### config.mk
export PLATFORM = asap7
export DESIGN_NAME = ps2_key_decoder_flat
export DESIGN_NICKNAME = d
export VERILOG_FILES = /design/src/rtl/ps2_key_decoder_if.sv /design/src/rtl/ps2_key_decoder.sv /design/src/flat_wrapper.sv
export SDC_FILE = /design/constraint.sdc
export NUM_CORES = 1
export LEC_CHECK = 0
export BUFFER_PORTS_ARGS = -buffer_cell BUFx3_ASAP7_75t_R
export CELL_PAD_IN_SITES_DETAIL_PLACEMENT = 1
export CELL_PAD_IN_SITES_GLOBAL_PLACEMENT = 1
export CORE_UTILIZATION = 45
export CORNER = BC
export CTS_BUF_LIST = BUFx4_ASAP7_75t_R BUFx8_ASAP7_75t_R BUFx16f_ASAP7_75t_R
export CTS_CLUSTER_SIZE = 10
export DETAILED_ROUTE_END_ITERATION = 7
export MAX_ROUTING_LAYER = M5
export PLACE_DENSITY_LB_ADDON = 0.1
export SYNTH_ARGS = -nofsm -noshare
export SYNTH_HDL_FRONTEND = slang
export SYNTH_SLANG_ARGS = --single-unit
### constraint.sdc
# times in ps, capacitances in fF
create_clock -name clk -period 300 [get_ports clk]
set_input_delay 30 -clock clk [delete_from_list [all_inputs] [get_ports clk]]
set_output_delay 30 -clock clk [all_outputs]
set_load 2 [all_outputs]
### src/rtl/ps2_key_decoder_if.sv
// PS/2 pin pair plus the decoded key-event bus delivered to the keyboard matrix block.
interface ps2_key_decoder_if;
  logic       ps2_clk;
  logic       ps2_data;
  logic       key_strobe;
  logic       key_pressed;
  logic       key_extended;
  logic [7:0] key_code;
  logic       frame_error;

  modport master (
    input  ps2_clk,
    input  ps2_data,
    output key_strobe,
    output key_pressed,
    output key_extended,
    output key_code,
    output frame_error
  );

  modport slave (
    output ps2_clk,
    output ps2_data,
    input  key_strobe,
    input  key_pressed,
    input  key_extended,
    input  key_code,
    input  frame_error
  );
endinterface

### src/rtl/ps2_key_decoder.sv
// PS/2 keyboard receiver: conditions the lines, deframes bytes and strips
// scan-code set 2 prefixes into toggle-signalled key events.
module ps2_key_decoder #(
  parameter int unsigned FILTER_LEN     = 8,
  parameter int unsigned TIMEOUT_CYCLES = 50000
) (
  input  logic             clk,
  input  logic             reset,
  ps2_key_decoder_if.master kb
);

  localparam int unsigned FW = $clog2(FILTER_LEN + 1);
  localparam int unsigned WW = $clog2(TIMEOUT_CYCLES + 1);

  typedef enum logic [1:0] {S_IDLE, S_DATA, S_PARITY, S_STOP} rx_state_t;

  logic [1:0]    clk_sync;
  logic [1:0]    data_sync;
  logic          filt_clk;
  logic [FW-1:0] filt_cnt;
  logic          fall_stb;

  rx_state_t     state;
  logic [2:0]    bit_cnt;
  logic [7:0]    shreg;
  logic          par_bit;
  logic [WW-1:0] wd_cnt;
  logic          byte_valid;
  logic          frame_err;

  logic          ext_flag;
  logic          brk_flag;
  logic [2:0]    skip_cnt;
  logic          key_strobe_q;
  logic          key_pressed_q;
  logic          key_extended_q;
  logic [7:0]    key_code_q;

  logic          din;
  logic          ctrl_byte_c;
  logic          fake_shift_c;

  assign din          = data_sync[1];
  assign ctrl_byte_c  = shreg inside {8'h00, 8'hAA, 8'hEE, 8'hFA, 8'hFC, 8'hFD, 8'hFE, 8'hFF};
  assign fake_shift_c = (shreg == 8'h12) || (shreg == 8'h59);

  // Synchronise both lines; the filtered clock only moves after FILTER_LEN agreeing samples.
  always_ff @(posedge clk) begin
    if (!reset) begin
      clk_sync  <= 2'b11;
      data_sync <= 2'b11;
      filt_clk  <= 1'b1;
      filt_cnt  <= '0;
      fall_stb  <= 1'b0;
    end else begin
      clk_sync  <= {clk_sync[0], kb.ps2_clk};
      data_sync <= {data_sync[0], kb.ps2_data};
      fall_stb  <= 1'b0;
      if (clk_sync[1] == filt_clk) begin
        filt_cnt <= '0;
      end else if (filt_cnt == FW'(FILTER_LEN - 1)) begin
        filt_cnt <= '0;
        filt_clk <= clk_sync[1];
        fall_stb <= filt_clk;
      end else begin
        filt_cnt <= filt_cnt + FW'(1);
      end
    end
  end

  // Frame receiver with inter-edge watchdog; byte_valid and frame_err are one-cycle pulses.
  always_ff @(posedge clk) begin
    if (!reset) begin
      state      <= S_IDLE;
      bit_cnt    <= '0;
      shreg      <= '0;
      par_bit    <= 1'b0;
      wd_cnt     <= '0;
      byte_valid <= 1'b0;
      frame_err  <= 1'b0;
    end else begin
      byte_valid <= 1'b0;
      frame_err  <= 1'b0;
      if (fall_stb) begin
        wd_cnt <= WW'(1);
        case (state)
          S_IDLE: begin
            if (!din) begin
              state   <= S_DATA;
              bit_cnt <= '0;
            end
          end
          S_DATA: begin
            shreg   <= {din, shreg[7:1]};
            bit_cnt <= bit_cnt + 3'd1;
            if (bit_cnt == 3'd7) state <= S_PARITY;
          end
          S_PARITY: begin
            par_bit <= din;
            state   <= S_STOP;
          end
          S_STOP: begin
            if (din && (^{shreg, par_bit})) byte_valid <= 1'b1;
            else                            frame_err  <= 1'b1;
            state <= S_IDLE;
          end
        endcase
      end else if (state == S_IDLE) begin
        wd_cnt <= '0;
      end else if (wd_cnt == WW'(TIMEOUT_CYCLES - 1)) begin
        // Pulse lands exactly TIMEOUT_CYCLES cycles after the last fall strobe.
        frame_err <= 1'b1;
        state     <= S_IDLE;
        wd_cnt    <= '0;
      end else begin
        wd_cnt <= wd_cnt + WW'(1);
      end
    end
  end

  // Prefix stripping and key-event generation; errors flush all prefix state.
  always_ff @(posedge clk) begin
    if (!reset) begin
      ext_flag       <= 1'b0;
      brk_flag       <= 1'b0;
      skip_cnt       <= '0;
      key_strobe_q   <= 1'b0;
      key_pressed_q  <= 1'b0;
      key_extended_q <= 1'b0;
      key_code_q     <= '0;
    end else if (frame_err) begin
      ext_flag <= 1'b0;
      brk_flag <= 1'b0;
      skip_cnt <= '0;
    end else if (byte_valid) begin
      if (skip_cnt != 3'd0) begin
        skip_cnt <= skip_cnt - 3'd1;
      end else if (shreg == 8'hE1) begin
        skip_cnt <= 3'd7;
        ext_flag <= 1'b0;
        brk_flag <= 1'b0;
      end else if (shreg == 8'hE0) begin
        ext_flag <= 1'b1;
      end else if (shreg == 8'hF0) begin
        brk_flag <= 1'b1;
      end else if (!ext_flag && !brk_flag && ctrl_byte_c) begin
        skip_cnt <= '0;
      end else if (ext_flag && fake_shift_c) begin
        ext_flag <= 1'b0;
        brk_flag <= 1'b0;
      end else begin
        key_code_q     <= shreg;
        key_extended_q <= ext_flag;
        key_pressed_q  <= ~brk_flag;
        key_strobe_q   <= ~key_strobe_q;
        ext_flag       <= 1'b0;
        brk_flag       <= 1'b0;
      end
    end
  end

  assign kb.key_strobe   = key_strobe_q;
  assign kb.key_pressed  = key_pressed_q;
  assign kb.key_extended = key_extended_q;
  assign kb.key_code     = key_code_q;
  assign kb.frame_error  = frame_err;

endmodule

### src/flat_wrapper.sv
// flat-port wrapper written by rule: the top's interface ports become plain ports
module ps2_key_decoder_flat 
#(
  parameter int unsigned FILTER_LEN     = 8,
  parameter int unsigned TIMEOUT_CYCLES = 50000
)
  (clk, reset, kb_ps2_clk, kb_ps2_data, kb_key_strobe, kb_key_pressed, kb_key_extended, kb_key_code, kb_frame_error);
  ps2_key_decoder_if kb_i ();
  input  logic clk;
  input  logic reset;
  input wire logic [$bits(kb_i.ps2_clk)-1:0] kb_ps2_clk;
  input wire logic [$bits(kb_i.ps2_data)-1:0] kb_ps2_data;
  output wire logic [$bits(kb_i.key_strobe)-1:0] kb_key_strobe;
  output wire logic [$bits(kb_i.key_pressed)-1:0] kb_key_pressed;
  output wire logic [$bits(kb_i.key_extended)-1:0] kb_key_extended;
  output wire logic [$bits(kb_i.key_code)-1:0] kb_key_code;
  output wire logic [$bits(kb_i.frame_error)-1:0] kb_frame_error;
  assign kb_i.ps2_clk = kb_ps2_clk;
  assign kb_i.ps2_data = kb_ps2_data;
  assign kb_key_strobe = kb_i.key_strobe;
  assign kb_key_pressed = kb_i.key_pressed;
  assign kb_key_extended = kb_i.key_extended;
  assign kb_key_code = kb_i.key_code;
  assign kb_frame_error = kb_i.frame_error;
  ps2_key_decoder #(.FILTER_LEN(FILTER_LEN), .TIMEOUT_CYCLES(TIMEOUT_CYCLES)) u_core (.clk(clk), .reset(reset), .kb(kb_i));
endmodule
==> results of run 1 <==
==> where the power goes <==
part           total, mW  internal [mW]  switching, mW
sequential         0.293          0.292        0.00105
clock              0.210          0.105          0.105
combinational    0.00698        0.00253        0.00443
total              0.510          0.399          0.111
==> layer usage <==
| layer | routed length (um) | vias to the layer above |
|---|---|---|
| M1 | - | 1054 |
| M2 | 299 | 1392 |
| M5 | 15 | 0 |
| M3 | 293 | 77 |
| M4 | 34 | 17 |
| M7 | 0 | - |
| M6 | 0 | 0 |
==> worst max path at each step <==
| stage | from | end | slack, ps | cells past startpoint |
|---|---|---|---|---|
| floorplan | u_core.wd_cnt[0]$_SDFF_PN0_ | u_core.wd_cnt[14]$_SDFF_PP0_ | 46 | 6 |
| global placement | u_core.wd_cnt[0]$_SDFF_PN0_ | u_core.wd_cnt[14]$_SDFF_PP0_ | 38 | 6 |
| detailed placement | u_core.wd_cnt[0]$_SDFF_PN0_ | u_core.wd_cnt[14]$_SDFF_PP0_ | 36 | 6 |
| CTS | u_core.wd_cnt[0]$_SDFF_PN0_ | u_core.wd_cnt[14]$_SDFF_PP0_ | 40 | 6 |
| global route | u_core.wd_cnt[0]$_SDFF_PN0_ | u_core.wd_cnt[14]$_SDFF_PP0_ | 35 | 6 |
| finish | u_core.wd_cnt[0]$_SDFF_PN0_ | u_core.wd_cnt[14]$_SDFF_PP0_ | 40 | 6 |
==> worst register-to-register path: cells and delay by family (launching register included) <==
family | cells | stage delay (ps)
flops | 1 | 51
xor+xnor | 1 | 27
simple gates | 5 | 175
==> final cells by class <==
cell class	instances	area (um^2)
Fill cell	570	41.9
Tap cell	68	1.98
Inverter	40	1.75
Sequential cell	58	16.9
Clock buffer	11	1.27
Clock inverter	3	0.190
Timing Repair Buffer	19	1.63
Multi-Input combinational cell	186	19.1
==> what timing repair did <==
item,in CTS,in global routing
hold buffers,2,0
setup endpoints to repair,0,0
hold endpoints to repair,2,0
==> per-stage QoR <==
stage	worst slack (ps)	utilization	instance area [um^2]	hold slack, ps
6_report	40.3	0.506	42.9	5.48
5_1_grt	35.3	0.506	42.9	4.28
4_1_cts	40.3	0.506	42.9	4.52
3_5_place_dp	35.9	0.487	41.3	30.8
3_3_place_gp	38.3	0.487	41.3	30.7
2_1_floorplan	45.6	-	39.0	29.1
==> kinds of logic (layout without fill, tap and decap cells) <==
kind of cell    Yosys count  count (layout)  share of synthesized area
xor+xnor                 12              12                     0.0494
compound gates           66              66                      0.183
buf+inv                  56              73                     0.0749
flops                    58              58                      0.434
simple gates            108             108                      0.259
==> layout by cell type, fill, tap and decap left out, drive strengths merged, types with 5 or more instances in the layout <==
| cell type | Yosys | layout |
|---|---|---|
| INV | 40 | 43 |
| NAND2 | 29 | 29 |
| AND3 | 28 | 28 |
| NOR2 | 8 | 8 |
| OAI21 | 10 | 10 |
| AND4 | 7 | 7 |
| AO21 | 17 | 17 |
| OA21 | 6 | 6 |
| XNOR2 | 7 | 7 |
| OR2 | 5 | 5 |
| OA211 | 29 | 29 |
| BUF | 16 | 30 |
| AND2 | 8 | 8 |
| OR3 | 9 | 9 |
| XOR2 | 5 | 5 |
| DFFHQN | 58 | 58 |
==> flip-flops by register name, summed over array words and instances, names as in the netlist <==
| signal | count |
|---|---|
| u_core.clk_sync | 2 |
| u_core.byte_valid | 1 |
| u_core.kb.key_extended | 1 |
| u_core.shreg | 8 |
| u_core.brk_flag | 1 |
| u_core.state | 2 |
| u_core.kb.key_pressed | 1 |
| u_core.data_sync | 2 |
| u_core.kb.frame_error | 1 |
| u_core.filt_cnt | 4 |
| u_core.fall_stb | 1 |
| u_core.par_bit | 1 |
| u_core.filt_clk | 1 |
| u_core.ext_flag | 1 |
| u_core.skip_cnt | 3 |
| u_core.wd_cnt | 16 |
| u_core.bit_cnt | 3 |
| u_core.kb.key_code | 8 |
| u_core.kb.key_strobe | 1 |
==> impl_metrics.yaml, run 1 <==
outcome:
  status: "completed"
timing:
  setup_viol: 0
  rsz0062_at_grt: "no"
  finalHoldViolations: 0
  tightestPinTransition_ps: 90.5
  period_needed_ps: 260
  fin_skew_ps: 3.14
  final.period_utilization: 0.866
  fin_tns_setup_ps: 0
  fmax_mhz: 3850
  maxSlewViolCount: 0
  max_slew_margin: 0.717
critical_path:
  slowest_delay_ps: 51
  cp_slowest_cell: "DFFHQNx1"
  crit_chain: "OR5x1 -> OR3x2 -> OR5x1 -> OR4x2 -> XOR2x2 -> AND2x2"
  crit_top_cell: "OR5x1"
  rr_worst_depth: 6
  path_class: "reg -> reg"
  worstPathArrival_ps: 298
  critical_path.max_fanout: 6
  critPathBufInv: 0
  r2r_setup_slack_ps: 40
  crit_path_end_kind: "register"
  startpoint_type: "register"
  r2r_start: "u_core.wd_cnt[0]$_SDFF_PN0_"
  crit_family: "simple AND/OR/NAND/NOR gates"
  regToRegEndpoint: "u_core.wd_cnt[14]$_SDFF_PP0_"
  required_ps: 338
hold_path:
  hold_start: "kb_ps2_clk"
  whs_path_depth: 4
  worstHoldPathType: "in -> reg"
  whs_endpoint: "u_core.clk_sync[0]$_SDFF_PN1_"
yosys:
  synth_area_leaders: "DFFHQNx1, OA211x2, NAND2x1"
  syn_nets: 304
  yosys.area.top_type: "DFFHQNx1"
  synthArstFlopShare: 0
  yosysWarnings: 1
  yosysSeqAreaShare: 0.434
  synth_top_flop_cell: "DFFHQNx1"
  avgSynthCellArea_um2: 0.130
  yosysMostFrequentCell: "DFFHQNx1"
  synthTopCellsByCount: "DFFHQNx1, INVx1, NAND2x1, OA211x2, AND3x1"
  syn-cell-area_um2: 39.0
  syn_inst: 300
  synth.distinct_cells: 26
  yosysTopAreaCellShare: 0.434
  ys_seq_elements: 58
power_and_ir_drop:
  finalPower_mw: 0.510
  power_density_mw_per_mm2: 11900
  p_leak_nw: 28.0
  peakVddDrop_v: 0.00292
drt:
  vias_per_cell: 6.60
  wl_per_cell_um: 1.67
  num_vias: 2540
  drt_iter0_drc: 68
  firstDrtPassIters: 3
  postRouteAntennaNets: 0
  drc: 0
  wl_um: 642
grt:
  gr-usage-m3: 0.123
  grt_util_m4: 0.0202
  grt_overflow: 0
  grt.total_usage: 0.0878
  grt_max_degree: 46
  gr-max-usage-layer: "M2"
  grt_pass1_vias: 2508
  grt_pass1_wl_um: 1110
  use_m2: 0.165
clock_tree:
  post-cts-setup-buffer-count: 0
  clkTransAtPathRegs_ps: 14
  cts_buffers: 9
  clk-insertion-delay-late_ps: 45
  cts.sinks: 58
  cts_resized: 0
  cts_tree: "done"
  cts-root-buf: "BUFx4"
  clock_path_buffers: 2
  htree_levels: 3
final_layout:
  instances_no_fill: 385
  drive_above_1_share: 0.306
  num-nets-final: 318
  syn_to_final_growth_pct: 10.0
  antennaDiodeCount: 0
die:
  start_util: 0.460
  die_width_um: 11.3
  core_um2: 84.8
  num_io_pins: 16
  die_area_um2: 128
  die_y_um: 11.3
  fp-row-count: 34
placement:
  dp.cells: 369
  globalplace.congestion: 0.551
  buffer_ports.inserted: 15
  place_hpwl_um: 439
flow_run:
  timing.max_cap.violations: 0
Power figures use the tool's default switching activity.
==> run 2, diff against run 1 <==
- ABC_AREA: not set -> 1
- CORE_UTILIZATION: 45 -> 49
- SLEW_MARGIN: not set -> 20
==> run 2 against run 1 <==
Compared with the run above: largest power group unchanged; final area grew 18%; first-iteration DRC count shrank 22%; synthesized cell count grew 23%; routed wire length grew 8.7%; via count grew 7.3%; global-route usage grew 0.29 points; clock skew shrank 0.087 ps.
==> impl_metrics.yaml, run 2 <==
critical_path:
  path_class: "reg -> reg"
  cp_slowest_cell: "DFFHQNx1"
  startpoint_type: "register"
  worstPathArrival_ps: 267
  regToRegEndpoint: "u_core.kb.key_code[6]$_SDFFE_PN0P_"
  r2r_start: "u_core.shreg[1]$_SDFFE_PN0P_"
  rr_worst_depth: 9
  r2r_setup_slack_ps: 70
  crit_end: "u_core.kb.key_code[6]$_SDFFE_PN0P_"
  crit_chain: "INVx4 -> NAND2x1 -> NOR2x2 -> NAND2x1 -> NAND2x1 -> OAI21x1 -> NAND2x2 -> AND2x4 -> NOR2x2"
  startpoint: "u_core.shreg[1]$_SDFFE_PN0P_"
  crit_top_cell: "NAND2x1"
  critical_path.max_fanout: 22
  required_ps: 337
  slowest_delay_ps: 56
  crit_path_end_kind: "register"
grt:
  grt_pass1_wl_um: 1230
  grt_max_degree: 30
  grt_overflow: 0
  grt.total_usage: 0.0907
  grt_pass1_vias: 2815
die:
  die_area_um2: 137
  start_util: 0.505
  num_io_pins: 16
  die_y_um: 11.7
  die_width_um: 11.7
  core_um2: 91.3
  fp-row-count: 35
clock_tree:
  post-cts-setup-buffer-count: 0
  clock_path_buffers: 2
  holdBufCountCts: 2
  htree_levels: 3
  cts_tree: "done"
  clk-insertion-delay-late_ps: 46
  clkTransAtPathRegs_ps: 15
  cts-root-buf: "BUFx4"
  cts_buffers: 9
  cts.sinks: 58
  cts_resized: 0
power_and_ir_drop:
  p_switching_mw: 0.122
  power_density_mw_per_mm2: 10500
  clkPwrFrac: 0.420
  peakVddDrop_v: 0.00253
  power_frac_comb: 0.026
  finalPower_mw: 0.527
  p_int_mw: 0.405
  sw_frac_of_total: 0.232
  p_leak_nw: 33.0
  pwr-share-seq: 0.554
hold_path:
  worstHoldPathType: "in -> reg"
final_layout:
  layout_commonest_cell: "DFFHQNx1"
  syn_to_final_growth_pct: 9.36
  largest_reg_flops: 16
  fillers: 671
  drive_above_1_share: 0.306
  final_cell_mix: "DFFHQNx1, INVx1, NAND2x1"
  largest-register: "u_core.wd_cnt"
  antennaDiodeCount: 0
  num-nets-final: 394
drt:
  vias_per_cell: 5.86
  postRouteAntennaNets: 0
  num_vias: 2725
  drc: 0
  wl_um: 698
  firstDrtPassIters: 3
  drt_iter0_drc: 53
  wl_per_cell_um: 1.50
yosys:
  yosysSeqAreaShare: 0.367
  yosysMostFrequentCell: "DFFHQNx1"
  synth.distinct_cells: 31
  syn_inst: 368
  synth_area_leaders: "DFFHQNx1, NAND2x1, NOR2x1"
  yosysWarnings: 1
  syn_nets: 372
  yosysTopAreaCellShare: 0.367
  yosys.area.top_type: "DFFHQNx1"
  synthTopCellsByCount: "DFFHQNx1, INVx1, NAND2x1"
  ys_seq_elements: 58
  synthArstFlopShare: 0
  syn-cell-area_um2: 46.1
  synth_top_flop_cell: "DFFHQNx1"
  avgSynthCellArea_um2: 0.125
outcome:
  status: "completed"
placement:
  globalplace.congestion: 0.546
  place_hpwl_um: 542
  buffer_ports.inserted: 15
timing:
  rsz0062_at_grt: "no"
  fin_skew_ps: 3.05
  max_slew_margin: 0.714
  setup_viol: 0
  final.period_utilization: 0.767
  finalHoldViolations: 0
  fin_tns_setup_ps: 0
  tightestPinTransition_ps: 91.6
  period_needed_ps: 230
  maxSlewViolCount: 0
  fmax_mhz: 4350
flow_run:
  timing.max_cap.violations: 0
-- run 2: cell count changes in the layout (fill, tap and decap cells not counted), moves of 15 or more --
cell and delta:
NAND2x1 +15, OAI21x1 +15, OA211x2 -24, NOR2x1 +29, OA21x2 +15, AOI21x1 +15
-- run 2: cell type report --
class	instances	area, um^2	share of cell area
Clock buffer	11	1.27	0.0252
Clock inverter	5	0.335	0.00665
Sequential cell	58	16.9	0.335
Inverter	61	2.86	0.0567
Timing Repair Buffer	19	1.63	0.0324
Multi-Input combinational cell	241	25.4	0.503
Tap cell	70	2.04	0.0405
-- run 2: metal layers --
layer,share of wire,vias to the layer above,wire (um),GRT usage
M2,0.43,1456,299,0.153
M6,0,0,0,-
M4,0.052,20,36,0.0267
M5,0.017,0,12,0.0177
M3,0.50,48,350,0.141
M1,-,1201,-,-
M7,0,-,0,-
-- run 2: power groups by stage --
stage,Combinational [mW],Sequential [mW],Clock [mW]
final,0.0137,0.292,0.221
after global routing,0.0146,0.292,0.235
after CTS,0.0139,0.292,0.226
after detailed placement,0.0134,0.303,0
after global placement,0.0133,0.303,0
after floorplan,0.0118,0.303,0
-- run 2: worst min path at each step --
stage	cells after the start	startpoint	slack (ps)	to
global route	3	kb_ps2_data	7	u_core.data_sync[0]$_SDFF_PN1_
global placement	1	u_core.clk_sync[0]$_SDFF_PN1_	31	u_core.clk_sync[1]$_SDFF_PN1_
CTS	3	kb_ps2_data	8	u_core.data_sync[0]$_SDFF_PN1_
detailed placement	1	u_core.data_sync[0]$_SDFF_PN1_	31	u_core.data_sync[1]$_SDFF_PN1_
floorplan	1	u_core.clk_sync[0]$_SDFF_PN1_	30	u_core.clk_sync[1]$_SDFF_PN1_
finish	3	kb_ps2_data	9	u_core.data_sync[0]$_SDFF_PN1_
-- run 2: logic make-up (layout without fill, tap and decap cells) --
| logic type | after synthesis | after routing | share of synthesized area |
|---|---|---|---|
| DFF | 58 | 58 | 0.367 |
| and+or+nand+nor | 152 | 152 | 0.330 |
| xor gates and xnor gates | 7 | 7 | 0.0244 |
| AOI/OAI and AO/OA | 82 | 82 | 0.196 |
| buffers and inverters | 69 | 96 | 0.0829 |
-- run 2: critical path: cells and delay by family (launching register included) --
kind / cells / cell delay (ps)
flip-flops: 1 / 56
AND/OR/NAND/NOR: 7 / 125
AO/OA/AOI/OAI: 1 / 17
buffers and inverters: 1 / 14
-- run 2: stage by stage --
stage | cell area, um^2 | instances | hold WS [ps] | util | worst slack, ps
2_1_floorplan | 46.1 | 368 | 30.4 | - | 99.7
3_3_place_gp | 48.7 | 447 | 31.0 | 0.533 | 70.6
3_5_place_dp | 48.7 | 447 | 31.0 | 0.533 | 67.5
4_1_cts | 50.4 | 465 | 8.42 | 0.552 | 70.3
5_1_grt | 50.4 | 465 | 7.22 | 0.552 | 62.0
6_report | 50.4 | 465 | 8.97 | 0.552 | 70.0
==> run 3, diff against run 2 <==
- clock period: 300 -> 216 ps (I/O delays scaled with it)
==> run 3 against run 2 <==
Compared with the run above: cell count grew 3.7%; combinational power is 50% higher; worst setup slack got worse by 60 ps; non-clock buffer count is 17 higher; routed wire length is 8.3% higher; core utilization is 2.1 points higher; hold slack got worse by 0.41 ps; sequential share of layout area down 1.2 points; clock skew rose by 0.24 ps; critical path type unchanged; largest power group unchanged.
==> impl_metrics.yaml, run 3 (same netlist as run 2, synthesis figures left out) <==
critical_path:
  worstPathArrival_ps: 243
  crit_chain: "NAND2x2 -> NOR3x1 -> NAND2x1 -> NAND2x1 -> OAI21x1 -> NAND2x2 -> BUFx3 -> AND2x2 -> NOR2x2"
  regToRegEndpoint: "u_core.kb.key_code[0]$_SDFFE_PN0P_"
  slowest_delay_ps: 56
  crit_path_end_kind: "register"
  cp_slowest_cell: "DFFHQNx2"
  critical_path.max_fanout: 9
  r2r_setup_slack_ps: 10
  path_class: "reg -> reg"
  r2r_start: "u_core.shreg[2]$_SDFFE_PN0P_"
  rr_worst_depth: 9
  startpoint_type: "register"
  required_ps: 253
drt:
  dr_wl_m4_um: 33
  postRouteAntennaNets: 0
  firstDrtPassIters: 2
  vias_per_cell: 5.91
  wl_m3_um: 390
  wl_um: 756
  num_vias: 2848
  wl_per_cell_um: 1.57
  drt_iter0_drc: 42
  drc: 0
  m2Wirelength_um: 319
grt:
  grt_max_degree: 17
  grt_overflow: 0
  grt_pass1_wl_um: 1310
  grt_pass1_vias: 2930
  grt.total_usage: 0.0957
die:
  core_um2: 91.3
  die_y_um: 11.7
  die_width_um: 11.7
  start_util: 0.505
  fp-row-count: 35
  die_area_um2: 137
  num_io_pins: 16
final_layout:
  antennaDiodeCount: 0
  fin_area_um2: 52.3
  drive_above_1_share: 0.337
  fillers: 675
  post-route-util: 0.573
  layout_commonest_cell: "DFFHQNx1"
  num-nets-final: 411
  final_cell_mix: "DFFHQNx1, INVx1, NAND2x1"
  largest-register: "u_core.wd_cnt"
  largest_reg_flops: 16
  instances_no_fill: 482
  syn_to_final_growth_pct: 13.5
hold_path:
  whs_endpoint: "u_core.data_sync[1]$_SDFF_PN1_"
  whs_path_depth: 3
  hold_start: "reset"
  worstHoldPathType: "in -> reg"
clock_tree:
  clk-insertion-delay-late_ps: 46
  clkTransAtPathRegs_ps: 16
  clock_path_buffers: 2
  cts.sinks: 58
  cts-root-buf: "BUFx4"
  post-cts-setup-buffer-count: 0
  htree_levels: 3
  cts_tree: "done"
  cts_buffers: 9
timing:
  whs_ps: 8.56
  final.period_utilization: 0.955
  max_slew_margin: 0.815
  period_needed_ps: 206
  fin_ws_ps: 9.64
  tightestPinTransition_ps: 59.3
  fin_skew_ps: 3.29
  fmax_mhz: 4850
  rsz0062_at_grt: "no"
  finalHoldViolations: 0
  fin_tns_setup_ps: 0
  maxSlewViolCount: 0
  setup_viol: 0
power_and_ir_drop:
  peakVddDrop_v: 0.00517
  finalPower_mw: 0.804
  power_density_mw_per_mm2: 15400
  p_leak_nw: 35.6
outcome:
  status: "completed"
placement:
  placement.cell_area_um2: 50.0
  place_hpwl_um: 584
  dp.cells: 461
  globalplace.congestion: 0.569
  place_worst_setup_slack_ps: 2.57
  buffer_ports.inserted: 15
flow_run:
  timing.max_cap.violations: 0
[run 3: changes by cell type in the layout (fill, tap and decap cells not counted), sizes merged]
cell,delta
INV,-2
BUF,+19
[run 3: timing repair]
| item | in CTS | in global routing |
|---|---|---|
| setup endpoints to repair | 0 | 3 |
| endpoints found under the hold margin | 4 | 0 |
| resized for setup | 0 | 1 |
| hold buffers | 5 | 0 |
[run 3: per-layer routing]
layer / part of all wire / track usage
M3: 0.52 / 0.155
M5: 0.017 / 0.0180
M6: 0 / -
M4: 0.044 / 0.0253
M7: 0 / -
M2: 0.42 / 0.158
[run 3: area by class of cell]
type                            count  area, um^2  share of cell area
Clock inverter                      3       0.175             0.00334
Tap cell                           70        2.04              0.0390
Inverter                           61        2.86              0.0546
Sequential cell                    58        16.9               0.323
Clock buffer                       13        1.84              0.0351
Multi-Input combinational cell    241        25.4               0.485
Timing Repair Buffer               36        3.13              0.0599
[run 3: worst max path at each step]
| stage | from | to | cells after the start |
|---|---|---|---|
| 5_1_grt | u_core.shreg[1]$_SDFFE_PN0P_ | u_core.kb.key_code[0]$_SDFFE_PN0P_ | 10 |
| 4_1_cts | u_core.shreg[2]$_SDFFE_PN0P_ | u_core.kb.key_code[0]$_SDFFE_PN0P_ | 10 |
| 6_report | u_core.shreg[2]$_SDFFE_PN0P_ | u_core.kb.key_code[0]$_SDFFE_PN0P_ | 9 |
| 3_5_place_dp | u_core.shreg[2]$_SDFFE_PN0P_ | u_core.kb.key_code[0]$_SDFFE_PN0P_ | 9 |
| 2_1_floorplan | u_core.shreg[4]$_SDFFE_PN0P_ | u_core.kb.key_strobe$_SDFFE_PN0P_ | 11 |
| 3_3_place_gp | u_core.shreg[2]$_SDFFE_PN0P_ | u_core.kb.key_code[0]$_SDFFE_PN0P_ | 9 |
[run 3: where the power goes]
part / total [mW] / switching, mW / internal, mW
combinational: 0.0206 / 0.0129 / 0.00777
sequential: 0.406 / 0.000987 / 0.405
clock: 0.378 / 0.160 / 0.218
total: 0.804 / 0.174 / 0.630
[run 3: critical path: cells and delay by family (launching register included)]
kind                   cells  cell delay (ps)
AO/OA/AOI/OAI              1               16
buffers and inverters      1               21
flip-flops                 1               56
AND/OR/NAND/NOR            7              102
